**src/rtl/fetch_stage.sv**
```systemverilog
// Instruction-fetch stage with IF/ID pipeline register for the pipelined MIPS core.
// Owns the PC, issues icache reads, and freezes fetch once a HALT word is latched.
module fetch_stage #(
  parameter logic [31:0] PC_INIT = 32'h0000_0000,
  parameter logic [5:0]  HALT_OP = 6'h3F
) (
  input  logic        CLK,
  input  logic        RST,
  input  logic        ihit,
  input  logic [31:0] imemload,
  output logic        imemREN,
  output logic [31:0] imemaddr,
  input  logic        stall,
  input  logic        redirect,
  input  logic [31:0] redirect_pc,
  output logic [31:0] instr_out,
  output logic [31:0] npc_out,
  output logic        valid_out
);

  typedef enum logic [0:0] {
    RUN    = 1'b0,
    HALTED = 1'b1
  } state_t;

  state_t      state_r;
  state_t      state_s;
  logic [31:0] pc_r;
  logic [31:0] pc_s;
  logic [31:0] pc_plus4_s;
  logic [31:0] target_s;
  logic [31:0] instr_s;
  logic [31:0] npc_s;
  logic        valid_s;

  function automatic logic is_halt(input logic [31:0] word);
    return (word[31:26] == HALT_OP);
  endfunction

  assign pc_plus4_s = pc_r + 32'd4;
  assign target_s   = redirect_pc & 32'hFFFF_FFFC;
  assign imemaddr   = pc_r;
  assign imemREN    = (state_r == RUN);

  // Next-state and IF/ID next values; redirect outranks stall, stall outranks ihit.
  always_comb begin
    state_s = state_r;
    pc_s    = pc_r;
    instr_s = instr_out;
    npc_s   = npc_out;
    valid_s = valid_out;
    case (state_r)
      RUN: begin
        if (redirect) begin
          pc_s    = target_s;
          instr_s = 32'h0000_0000;
          valid_s = 1'b0;
        end else if (stall) begin
          valid_s = valid_out;
        end else if (!ihit) begin
          valid_s = 1'b0;
        end else begin
          instr_s = imemload;
          npc_s   = pc_plus4_s;
          valid_s = 1'b1;
          // A fetched HALT keeps the PC on itself so a redirect can squash it cleanly.
          if (is_halt(imemload)) begin
            state_s = HALTED;
          end else begin
            pc_s = pc_plus4_s;
          end
        end
      end
      HALTED: begin
        if (redirect) begin
          pc_s    = target_s;
          instr_s = 32'h0000_0000;
          valid_s = 1'b0;
          state_s = RUN;
        end else if (stall) begin
          valid_s = valid_out;
        end else begin
          instr_s = 32'h0000_0000;
          valid_s = 1'b0;
        end
      end
      default: begin
        state_s = RUN;
      end
    endcase
  end

  // PC, state and IF/ID register.
  always_ff @(posedge CLK or posedge RST) begin
    if (RST) begin
      state_r   <= RUN;
      pc_r      <= PC_INIT;
      instr_out <= 32'h0000_0000;
      npc_out   <= 32'h0000_0000;
      valid_out <= 1'b0;
    end else begin
      state_r   <= state_s;
      pc_r      <= pc_s;
      instr_out <= instr_s;
      npc_out   <= npc_s;
      valid_out <= valid_s;
    end
  end

endmodule

```
**config.mk**
```make
export PLATFORM = asap7
export DESIGN_NAME = fetch_stage
export DESIGN_NICKNAME = d
export VERILOG_FILES = /design/src/rtl/fetch_stage.sv
export SDC_FILE = /design/constraint.sdc
export NUM_CORES = 1
export LEC_CHECK = 0
export BUFFER_PORTS_ARGS = -buffer_cell BUFx2_ASAP7_75t_R
export CORE_UTILIZATION = 40
export CORNER = BC
export CTS_CLUSTER_SIZE = 30
export DETAILED_ROUTE_END_ITERATION = 6
export PLACE_DENSITY_LB_ADDON = 0.2
export SLEW_MARGIN = 5
export SYNTH_ARGS = -nofsm -noshare
export SYNTH_HDL_FRONTEND = slang
export SYNTH_SLANG_ARGS = --single-unit
```
**constraint.sdc**
```tcl
# times in ps, capacitances in fF
create_clock -name CLK -period 290 [get_ports CLK]
set_input_delay 43.5 -clock CLK [delete_from_list [all_inputs] [get_ports CLK]]
set_output_delay 43.5 -clock CLK [all_outputs]
set_load 2 [all_outputs]
```
==> impl_metrics.csv, run 1 <==
group,metric,value,unit
drt,drt-m2-wl,716,um
floorplan,die_w,15.9,um
cts,clock_tree.root_cell,"BUFx4_ASAP7_75t_R",
final_layout,multi_input_comb_area,33.2,um^2
final_layout,n_fill_cell,1046,
drt,detailroute.via_count,6430,
status,outcome,"finished, final reports clean",
setup_path,r2r-end,"npc_out[18]$_DFFE_PP0P_",
synth,synthesis.area,77.1,um^2
setup_path,r2r-start,"imemaddr[6]$_DFFE_PP0P_",
setup_path,setup.worst_path.start_class,"flop",
setup_path,endpoint,"npc_out[18]$_DFFE_PP0P_",
final_layout,highest_count_cells_in_the_layout_ignoring_fill_and_taps,"BUFx2_ASAP7_75t_R, INVx1_ASAP7_75t_R, DFFASRHQNx1_ASAP7_75t_R, TIEHIx1_ASAP7_75t_R, AO21x1_ASAP7_75t_R",
setup_path,crit_path_end_kind,"flop",
cts,cts.hold.buffers_added,0,
setup_path,worst-endpoint-arrival,295,ps
timing,final_number_of_hold_violating_endpoints,0,
drt,top_layer,"M5",
cts,cts.repair_timing.setup_buffer_count,0,
cts,post_cts.resized_instances,0,
cts,cts_tree,"built",
setup_path,category_of_the_critical_setup_timing_path,"reg -> reg",
final_layout,area_growth,25.0,%
timing,fin_setup_tns,0,ps
drt,drc,0,
drt,route.detailed.wl_per_inst,2.09,um
synth,synth_cell_type_count,32,
placed_design,hpwlAfterDp,1430,um
floorplan,chipHeight,15.9,um
cts,cts.clk_slew.worst_paths,21,ps
drt,m4_length,243,um
drt,dr_wl_m3,887,um
synth,dominant_cell_type_by_area_after_synthesis,"DFFASRHQNx1_ASAP7_75t_R",
timing,rsz0062_at_grt,"no",
cts,htreeDepth,3,
floorplan,fp.dieArea,252,um^2
cts,cts_max_path_buffers,2,
drt,firstDrtPassIters,3,
final_layout,mostFrequentLayoutCell,"BUFx2_ASAP7_75t_R",
timing,timing.final.setup_violations,0,
timing,layout_worst_path_cycle_share,0.892,
power_and_ir_drop,power_density,13700,mW/mm^2
cts,clkLatencyLatePin,49,ps
final_layout,num_antenna_cells,0,
global_routing,first_global_vias,5922,
synth,post_synth_main_area_contributors,"DFFASRHQNx1_ASAP7_75t_R, AO21x1_ASAP7_75t_R, AND3x1_ASAP7_75t_R, INVx1_ASAP7_75t_R, AO22x1_ASAP7_75t_R",
final_layout,proportion_of_layout_cells_with_a_drive_suffix_above_1,0.298,
min_path,hold_class,"in -> reg",
setup_path,worst_setup_slack_for_register_to_register_paths,31,ps
timing,finalWorstPathRequiredPeriod,259,ps
synth,postSynthRegisterBits,94,
synth,synth.avg_cell_area,0.133,um^2
flow_run,max_cap_violations,0,
synth,synth_sequential_area_ratio,0.462,
timing,worstMarginPinSlew,129,ps
global_routing,grt_pass1_wl,2970,um
global_routing,pin_count_of_the_biggest_net_entering_global_routing,38,
floorplan,initial_core_util,0.405,
setup_path,critPathMaxFanout,10,
cts,numCtsBuffers,9,
floorplan,coreArea,190,um^2
timing,worst_slack,31.4,ps
final_layout,final_nets,889,
global_routing,grt_overflow,0,
cts,clock-sinks,94,
setup_path,reg2reg_depth,6,
drt,drt_first_iter_violations,158,
timing,maxSlewHeadroom,0.596,
floorplan,placement_rows,51,
placed_design,detailedPlace.worstSlack,38.2,ps
global_routing,gr-usage-all-layers,0.0924,
placed_design,place.gp.congestion,0.549,
drt,drt_wl_total,1940,um
setup_path,required,326,ps
floorplan,top_level_ports,167,
placed_design,placement.io_buffers,160,
setup_path,start_point_of_the_critical_path,"imemaddr[6]$_DFFE_PP0P_",
power_and_ir_drop,leakagePower,0.0446,uW
drt,route.detailed.vias_per_inst,6.94,
final_layout,register_area,35.6,um^2
synth,synthCells,579,
timing,worst_clock_skew_on_the_final_layout,3.62,ps
synth,synth_top_area_frac,0.462,
timing,maxSlewViolCount,0,
power_and_ir_drop,worst_ir_drop_vdd,3.59,mV
synth,synth_warnings,1,
drt,antenna_left,0,
timing,fmaxAchievable,3870,MHz
-- registers in the layout, summed over array words and instances, names as in the netlist --
register / cells
instr_out: 32
imemaddr: 30
state_r: 1
valid_out: 1
npc_out: 30
-- logic make-up (layout without fill, tap and decap cells) --
group,after synthesis,count (layout),synth area share
other cells,2,98,0.00113
xor+xnor,5,5,0.0104
buf+inv,150,300,0.106
simple gates,188,188,0.225
compound gates,140,140,0.195
flops,94,94,0.462
-- final cells by class --
type | instances | share of cell area
clock buffers | 13 | 0.0186
clock inverters | 3 | 0.00257
inverters | 104 | 0.0474
multi-input cells | 333 | 0.344
flip-flops and latches | 94 | 0.370
well taps | 102 | 0.0309
tie cells | 98 | 0.0445
repair buffers | 180 | 0.142
-- metal layers --
layer	vias to the layer above	global-route usage
M7	-	0
M6	0	0
M5	0	0.0314
M4	88	0.0295
M3	475	0.179
M2	3522	0.215
M1	2345	-
-- worst min path at each step --
stage	start	to	slack [ps]	cells after the start
after floorplan	npc_out[16]$_DFFE_PP0P_	npc_out[16]$_DFFE_PP0P_	37	1
after global placement	npc_out[16]$_DFFE_PP0P_	npc_out[16]$_DFFE_PP0P_	38	1
after detailed placement	npc_out[26]$_DFFE_PP0P_	npc_out[26]$_DFFE_PP0P_	38	1
after CTS	redirect_pc[13]	imemaddr[13]$_DFFE_PP0P_	4	3
after global routing	redirect_pc[13]	imemaddr[13]$_DFFE_PP0P_	3	3
final	redirect_pc[13]	imemaddr[13]$_DFFE_PP0P_	7	3
-- Yosys cell counts --
master                   instances
OA211x2_ASAP7_75t_R              7
AOI22x1_ASAP7_75t_R              2
AND5x1_ASAP7_75t_R               9
NAND3x1_ASAP7_75t_R              1
OR4x1_ASAP7_75t_R               12
AND3x1_ASAP7_75t_R              60
AO22x1_ASAP7_75t_R              34
XNOR2x2_ASAP7_75t_R              5
OAI21x1_ASAP7_75t_R              9
BUFx6f_ASAP7_75t_R               3
TIEHIx1_ASAP7_75t_R              1
TIELOx1_ASAP7_75t_R              1
OR3x2_ASAP7_75t_R                2
NOR2x1_ASAP7_75t_R              20
DFFASRHQNx1_ASAP7_75t_R         94
AND2x2_ASAP7_75t_R              11
AO21x1_ASAP7_75t_R              63
OR5x1_ASAP7_75t_R                4
AO32x1_ASAP7_75t_R               5
OAI22x1_ASAP7_75t_R              4
AND4x1_ASAP7_75t_R               6
BUFx4f_ASAP7_75t_R               2
NAND2x1_ASAP7_75t_R             18
AOI21x1_ASAP7_75t_R              4
OA21x2_ASAP7_75t_R              11
INVx1_ASAP7_75t_R              104
OR3x1_ASAP7_75t_R               32
OR4x2_ASAP7_75t_R                2
NOR3x1_ASAP7_75t_R               1
OA22x2_ASAP7_75t_R               1
BUFx2_ASAP7_75t_R               41
OR2x2_ASAP7_75t_R               10
-- report_power, final --
group | internal [uW] | total, uW | switching (uW)
clock network | 166 | 337 | 171
registers | 482 | 536 | 54.5
logic | 212 | 448 | 236
-- worst max-delay path: stages (launching register included) --
cell	delay, ps
DFFASRHQNx1_ASAP7_75t_R	57
OR5x1_ASAP7_75t_R	44
BUFx3_ASAP7_75t_R	23
OR4x1_ASAP7_75t_R	51
OR3x1_ASAP7_75t_R	32
XNOR2x2_ASAP7_75t_R	23
AO21x1_ASAP7_75t_R	13
-- stage by stage --
step	cell area (um^2)	hold WS, ps	power [uW]	util	instances
6_report	96.4	6.60	1320	0.506	927
5_1_grt	96.4	2.92	1370	0.506	927
4_1_cts	96.4	3.90	1330	0.506	927
3_5_place_dp	94.3	38.1	997	0.495	911
3_3_place_gp	94.3	38.0	993	0.495	911
2_1_floorplan	81.3	36.9	858	-	675
(Power assumes the default switching activity.)
==> run 2, diff against run 1 <==
--- a/config.mk
+++ b/config.mk
@@ -5,6 +5,7 @@
 export SDC_FILE = /design/constraint.sdc
 export NUM_CORES = 1
 export LEC_CHECK = 0
+export ABC_AREA = 1
 export BUFFER_PORTS_ARGS = -buffer_cell BUFx2_ASAP7_75t_R
 export CORE_UTILIZATION = 40
 export CORNER = BC
==> run 2 against run 1 <==
Routed wire length increased by 1.2%. Sequential cell count unchanged. Via count decreased by 2.1%. Clock power decreased by 9.8%. Critical endpoint is now npc_out[15]$_DFFE_PP0P_. Largest cell class is now multi-input gates.
==> impl_metrics.csv, run 2 <==
group,metric,value,unit
drt,drt-m2-wl,746,um
power_and_ir_drop,power.share.sequential,0.415,
drt,drc,0,
timing,fmaxAchievable,4100,MHz
cts,cts.clk_slew.worst_paths,25,ps
drt,route.detailed.vias_per_inst,6.56,
drt,m4_length,145,um
cts,clock_tree.root_cell,"BUFx4_ASAP7_75t_R",
global_routing,pin_count_of_the_biggest_net_entering_global_routing,56,
synth,synth-async-reset-ratio,1.00,
final_layout,num_antenna_cells,0,
power_and_ir_drop,p_sw_frac,0.399,
placed_design,place.gp.congestion,0.572,
final_layout,register_area,35.6,um^2
final_layout,highest_count_cells_in_the_layout_ignoring_fill_and_taps,"BUFx2_ASAP7_75t_R, INVx1_ASAP7_75t_R, DFFASRHQNx1_ASAP7_75t_R, TIEHIx1_ASAP7_75t_R, NOR2x1_ASAP7_75t_R",
cts,cts_max_path_buffers,2,
power_and_ir_drop,power.share.clock,0.232,
min_path,hold_depth,3,
timing,worstMarginPinSlew,147,ps
global_routing,grt_pass1_wl,3020,um
floorplan,top_level_ports,167,
setup_path,reg2reg_depth,5,
cts,cts_tree,"built",
final_layout,multi_input_comb_area,36.9,um^2
power_and_ir_drop,worst_ir_drop_vdd,4.02,mV
timing,timing.final.setup_violations,0,
global_routing,grt_overflow,0,
global_routing,grt_m3_usage,0.180,
drt,route.detailed.wl_per_inst,2.04,um
timing,finalWorstPathRequiredPeriod,244,ps
cts,cts.hold.buffers_added,0,
placed_design,hpwlAfterDp,1470,um
power_and_ir_drop,power_density,13100,mW/mm^2
final_layout,area_growth,23.9,%
drt,detailroute.via_count,6297,
min_path,hold_class,"in -> reg",
drt,drt_wl_total,1960,um
setup_path,worst_setup_slack_for_register_to_register_paths,46,ps
setup_path,r2r-end,"npc_out[15]$_DFFE_PP0P_",
cts,numCtsBuffers,9,
floorplan,coreArea,199,um^2
final_layout,final_nets,920,
floorplan,initial_core_util,0.406,
drt,dr_wl_m3,942,um
global_routing,first_global_vias,6006,
cts,clock-sinks,94,
drt,firstDrtPassIters,4,
synth,synth_top_area_frac,0.442,
synth,yosys-top-cells-count,"INVx1_ASAP7_75t_R, DFFASRHQNx1_ASAP7_75t_R, NOR2x1_ASAP7_75t_R",
synth,synth_cell_type_count,30,
synth,library_cell_with_the_highest_instance_count_after_synthesis,"INVx1_ASAP7_75t_R",
setup_path,r2r-start,"state_r$_DFF_PP0_",
cts,post_cts.resized_instances,0,
final_layout,proportion_of_layout_cells_with_a_drive_suffix_above_1,0.257,
power_and_ir_drop,leakagePower,0.0432,uW
final_layout,n_fill_cell,1136,
global_routing,gr-usage-all-layers,0.0901,
synth,dominant_cell_type_by_area_after_synthesis,"DFFASRHQNx1_ASAP7_75t_R",
synth,synth_sequential_area_ratio,0.442,
synth,synth.avg_cell_area,0.133,um^2
floorplan,fp.dieArea,263,um^2
synth,postSynthRegisterBits,94,
setup_path,critPathMaxFanout,55,
timing,maxSlewViolCount,0,
setup_path,required,333,ps
floorplan,chipHeight,16.2,um
synth,synthesis.area,80.7,um^2
drt,drt_first_iter_violations,93,
placed_design,placement.io_buffers,160,
synth,synth_warnings,1,
timing,fin_setup_tns,0,ps
floorplan,placement_rows,52,
timing,timing.hold.ws,5.24,ps
final_layout,largest_register_ff_count,32,
power_and_ir_drop,internal_power,786,uW
timing,final_number_of_hold_violating_endpoints,0,
min_path,whs_endpoint,"imemaddr[19]$_DFFE_PP0P_",
min_path,worst_hold_startpoint,"redirect_pc[19]",
synth,post_synth_main_area_contributors,"DFFASRHQNx1_ASAP7_75t_R, NOR2x1_ASAP7_75t_R, AO21x1_ASAP7_75t_R, INVx1_ASAP7_75t_R, OAI21x1_ASAP7_75t_R",
setup_path,setup.worst_path.start_class,"flop",
global_routing,grt_util_m4,0.0209,
global_routing,groute.layer.m2.usage,0.200,
timing,layout_worst_path_cycle_share,0.841,
final_layout,registers.top_by_ff_count,"instr_out",
final_layout,mostFrequentLayoutCell,"BUFx2_ASAP7_75t_R",
timing,rsz0062_at_grt,"no",
power_and_ir_drop,comb_power_share,0.353,
setup_path,worst-endpoint-arrival,287,ps
cts,cts.repair_timing.setup_buffer_count,0,
global_routing,grt.busiest_layer,"M2",
floorplan,die_w,16.2,um
synth,synthCells,607,
power_and_ir_drop,power.net_switching,523,uW
cts,htreeDepth,3,
cts,clkLatencyLatePin,50,ps
setup_path,category_of_the_critical_setup_timing_path,"reg -> reg",
timing,worst_clock_skew_on_the_final_layout,3.98,ps
timing,maxSlewHeadroom,0.540,
flow_run,max_cap_violations,0,
setup_path,crit_path_end_kind,"flop",
synth,synth-main-ff-cell,"DFFASRHQNx1_ASAP7_75t_R",
status,outcome,"finished, final reports clean",
drt,antenna_left,0,
run 2: changes by cell type after synthesis, sizes merged, moves of 16 or more:
cell | previous run | this run
NOR2 | 20 | 74
AND3 | 60 | 37
AO22 | 34 | 1
AOI21 | 4 | 32
NAND2 | 18 | 52
AOI22 | 2 | 18
OR3 | 34 | 1
OAI21 | 9 | 35
run 2: power by group through the flow:
stage          logic (uW)  clock network (uW)  registers (uW)
2_1_floorplan         341                   0             542
3_3_place_gp          461                   0             554
3_5_place_dp          463                   0             556
4_1_cts               465                 310             544
5_1_grt               486                 323             549
6_report              462                 304             543
run 2: area by class of cell:
| class | count | area share |
|---|---|---|
| clock buffers | 10 | 0.0115 |
| well taps | 104 | 0.0303 |
| tie cells | 98 | 0.0429 |
| multi-input cells | 359 | 0.369 |
| inverters | 116 | 0.0519 |
| clock inverters | 6 | 0.00817 |
| flip-flops and latches | 94 | 0.356 |
| repair buffers | 173 | 0.130 |
run 2: kinds of logic (layout without fill, tap and decap cells):
| logic type | Yosys count | after routing | synth area share |
|---|---|---|---|
| buf+inv | 152 | 305 | 0.101 |
| compound gates | 174 | 174 | 0.237 |
| other cells | 2 | 98 | 0.00108 |
| simple gates | 184 | 184 | 0.217 |
| xor+xnor | 1 | 1 | 0.00199 |
| flops | 94 | 94 | 0.442 |
run 2: worst max path at each step:
stage	cells past startpoint	endpoint	slack, ps	startpoint
6_report	5	npc_out[15]$_DFFE_PP0P_	46	state_r$_DFF_PP0_
5_1_grt	5	npc_out[15]$_DFFE_PP0P_	39	state_r$_DFF_PP0_
4_1_cts	7	npc_out[19]$_DFFE_PP0P_	53	state_r$_DFF_PP0_
3_5_place_dp	7	npc_out[19]$_DFFE_PP0P_	57	state_r$_DFF_PP0_
3_3_place_gp	7	npc_out[19]$_DFFE_PP0P_	58	state_r$_DFF_PP0_
2_1_floorplan	1	imemaddr[10]$_DFFE_PP0P_	75	RST
run 2: through the flow:
| stage | std cells | utilization | area (um^2) | setup WS, ps | power (uW) |
|---|---|---|---|---|---|
| 6_report | 960 | 0.503 | 100 | 46.0 | 1310 |
| 5_1_grt | 960 | 0.503 | 100 | 38.7 | 1360 |
| 4_1_cts | 960 | 0.503 | 100 | 52.6 | 1320 |
| 3_5_place_dp | 944 | 0.493 | 98.0 | 57.5 | 1020 |
| 3_3_place_gp | 944 | 0.493 | 98.0 | 58.2 | 1010 |
| 2_1_floorplan | 703 | - | 84.9 | 74.6 | 884 |
run 2: layer usage:
metal | up-vias | part of all wire
M4 | 123 | 0.074
M1 | 2326 | -
M2 | 3489 | 0.38
M3 | 359 | 0.48
M6 | 0 | 0
M5 | 0 | 0.063
M7 | - | 0
run 2: critical path, cell delays in order (launching register included):
cell                     delay, ps
DFFASRHQNx1_ASAP7_75t_R         53
INVx1_ASAP7_75t_R               19
NOR2x2_ASAP7_75t_R              26
BUFx3_ASAP7_75t_R               47
NAND3x1_ASAP7_75t_R             48
OAI22x1_ASAP7_75t_R             16
==> run 3, diff against run 2 <==
==> constraint.sdc (replaced) <==
# times in ps, capacitances in fF
create_clock -name CLK -period 203 [get_ports CLK]
set_input_delay 30.45 -clock CLK [delete_from_list [all_inputs] [get_ports CLK]]
set_output_delay 30.45 -clock CLK [all_outputs]
set_load 2 [all_outputs]
==> run 3 against run 2 <==
The run now ends with hold timing unresolved. Die area did not move. First-iteration DRC count increased by 1.1%. Register-to-register slack got worse by 40 ps. Power is 46% higher. Final cell count increased by 9.7%. Final area grew 7.5%. Worst hold slack got worse by 11 ps. Largest power group unchanged.
==> impl_metrics.csv, run 3 (synthesis gave the netlist of run 2 again) <==
group,metric,value,unit
timing,fin_setup_tns,0,ps
cts,clkLatencyLatePin,50,ps
cts,cts.clk_slew.worst_paths,23,ps
power_and_ir_drop,worst_ir_drop_vdd,4.76,mV
global_routing,pin_count_of_the_biggest_net_entering_global_routing,95,
final_layout,num_antenna_cells,0,
placed_design,detailedPlace.worstSlack,7.08,ps
placed_design,place.gp.congestion,0.577,
power_and_ir_drop,power_density,17800,mW/mm^2
setup_path,r2r-start,"imemaddr[11]$_DFFE_PP0P_",
global_routing,gr-usage-all-layers,0.0961,
setup_path,worst_path_buffer_plus_inverter_count,0,
cts,clock-sinks,94,
global_routing,first_global_vias,6696,
power_and_ir_drop,total_power,1910,uW
timing,rsz0062_at_grt,"no",
timing,worst_clock_skew_on_the_final_layout,3.33,ps
setup_path,critical_path.top_delay_family,"simple AND/OR/NAND/NOR gates",
timing,fmaxAchievable,5080,MHz
placed_design,hpwlAfterDp,1520,um
setup_path,required,240,ps
drt,dr_wl_m3,1010,um
floorplan,initial_core_util,0.406,
cts,htreeDepth,3,
timing,finalWorstPathRequiredPeriod,197,ps
cts,cts_max_path_buffers,2,
drt,route.detailed.wl_per_inst,1.92,um
drt,drc,0,
final_layout,mostFrequentLayoutCell,"BUFx2_ASAP7_75t_R",
setup_path,reg2reg_depth,8,
drt,route.detailed.vias_per_inst,6.35,
drt,m4_length,158,um
power_and_ir_drop,leakagePower,0.0487,uW
floorplan,placement_rows,52,
setup_path,worst-endpoint-arrival,233,ps
cts,cts_tree,"built",
status,outcome,"finished with violations",
floorplan,chipHeight,16.2,um
final_layout,final_nets,1013,
final_layout,n_fill_cell,1121,
setup_path,critPathMaxFanout,6,
final_layout,registers.top_by_ff_count,"instr_out",
setup_path,category_of_the_critical_setup_timing_path,"reg -> reg",
status,failed_checks,"hold timing",
setup_path,worst_setup_slack_for_register_to_register_paths,6,ps
setup_path,path_common_cell,"NOR2x1_ASAP7_75t_R",
timing,maxSlewHeadroom,0.147,
drt,drt_first_iter_violations,94,
timing,final_number_of_hold_violating_endpoints,3,
setup_path,crit_path_end_kind,"flop",
placed_design,placed_cell_count,976,
final_layout,area_growth,33.2,%
global_routing,grt_pass1_wl,3280,um
final_layout,layoutNonFillerInstCount,1053,
setup_path,r2r-end,"npc_out[21]$_DFFE_PP0P_",
drt,detailroute.via_count,6687,
floorplan,top_level_ports,167,
timing,layout_worst_path_cycle_share,0.969,
final_layout,proportion_of_layout_cells_with_a_drive_suffix_above_1,0.330,
drt,firstDrtPassIters,4,
timing,worst_slack,6.33,ps
final_layout,highest_count_cells_in_the_layout_ignoring_fill_and_taps,"BUFx2_ASAP7_75t_R, INVx1_ASAP7_75t_R, DFFASRHQNx1_ASAP7_75t_R, TIEHIx1_ASAP7_75t_R, NOR2x1_ASAP7_75t_R",
floorplan,coreArea,199,um^2
min_path,hold_class,"in -> async",
timing,worstMarginPinSlew,273,ps
cts,clock_tree.root_cell,"BUFx4_ASAP7_75t_R",
setup_path,critical_path.slowest_cell,"DFFASRHQNx1_ASAP7_75t_R",
drt,drt_wl_total,2030,um
cts,numCtsBuffers,9,
timing,timing.final.setup_violations,0,
timing,timing.hold.ws,-5.92,ps
placed_design,placement.io_buffers,160,
setup_path,timing.critical_path.slowest_cell_delay,48,ps
final_layout,largest_register_ff_count,32,
setup_path,setup.worst_path.start_class,"flop",
cts,post_cts.resized_instances,0,
drt,antenna_left,0,
global_routing,grt_overflow,0,
floorplan,die_w,16.2,um
setup_path,timing.critical_path.cells,"NOR2x1, NAND2x1, NOR2x1, NAND2x2, NOR2x1, NAND2x1, NAND3x1, OAI21x1",
flow_run,max_cap_violations,0,
timing,maxSlewViolCount,0,
floorplan,fp.dieArea,263,um^2
drt,drt-m2-wl,754,um
-- run 3: cell types whose count changed in the layout (fill, tap and decap cells not counted), sizes merged --
cell  before  now
BUF      183  275
INV      121  122
-- run 3: cell type report --
| type | instances | area, um^2 | area share |
|---|---|---|---|
| clock buffers | 9 | 0.919 | 0.00855 |
| clock inverters | 7 | 0.889 | 0.00828 |
| inverters | 116 | 5.19 | 0.0483 |
| multi-input cells | 359 | 36.9 | 0.343 |
| flip-flops and latches | 94 | 35.6 | 0.332 |
| well taps | 104 | 3.03 | 0.0282 |
| tie cells | 98 | 4.29 | 0.0399 |
| repair buffers | 266 | 20.6 | 0.192 |
-- run 3: stage by stage --
| stage | instance area [um^2] | utilization |
|---|---|---|
| after CTS | 107 | 0.539 |
| after detailed placement | 101 | 0.509 |
| after global routing | 107 | 0.541 |
| final | 107 | 0.541 |
| after global placement | 101 | 0.509 |
| after floorplan | 84.9 | - |
-- run 3: metal layers --
metal	vias up	track usage	share of wire
M1	2512	-	-
M5	0	0.0351	0.050
M3	407	0.198	0.50
M7	-	0	0
M2	3655	0.217	0.37
M6	0	0	0
M4	113	0.0197	0.078
-- run 3: how the worst max path moves through the flow --
stage | depth (start not counted) | end | startpoint | slack (ps)
2_1_floorplan | 1 | imemaddr[10]$_DFFE_PP0P_ | RST | 0.7
3_3_place_gp | 8 | npc_out[21]$_DFFE_PP0P_ | imemaddr[2]$_DFFE_PP0P_ | 8
3_5_place_dp | 8 | npc_out[21]$_DFFE_PP0P_ | imemaddr[2]$_DFFE_PP0P_ | 7
4_1_cts | 8 | npc_out[21]$_DFFE_PP0P_ | imemaddr[2]$_DFFE_PP0P_ | 3
5_1_grt | 8 | npc_out[21]$_DFFE_PP0P_ | imemaddr[2]$_DFFE_PP0P_ | 0.5
6_report | 8 | npc_out[21]$_DFFE_PP0P_ | imemaddr[11]$_DFFE_PP0P_ | 6
-- run 3: worst reg2reg max path, stage delays in order, from the launching register on --
cell and delay (ps):
DFFASRHQNx1_ASAP7_75t_R 48, NOR2x1_ASAP7_75t_R 16, NAND2x1_ASAP7_75t_R 19, NOR2x1_ASAP7_75t_R 22, NAND2x2_ASAP7_75t_R 24, NOR2x1_ASAP7_75t_R 18
NAND2x1_ASAP7_75t_R 14, NAND3x1_ASAP7_75t_R 12, OAI21x1_ASAP7_75t_R 11
-- run 3: report_power, final --
group / internal, uW / total (uW) / switching, uW / leakage, uW
clock: 133 / 408 / 274 / 0.00121
sequential: 683 / 759 / 75.4 / 0.0107
combinational: 328 / 747 / 419 / 0.0368
total: 1150 / 1910 / 768 / 0.0487
-- run 3: timing repair --
action,in CTS,in global routing
setup buffers,0,3
hold endpoints to repair,58,1
setup endpoints to repair,0,9
hold buffers,57,1
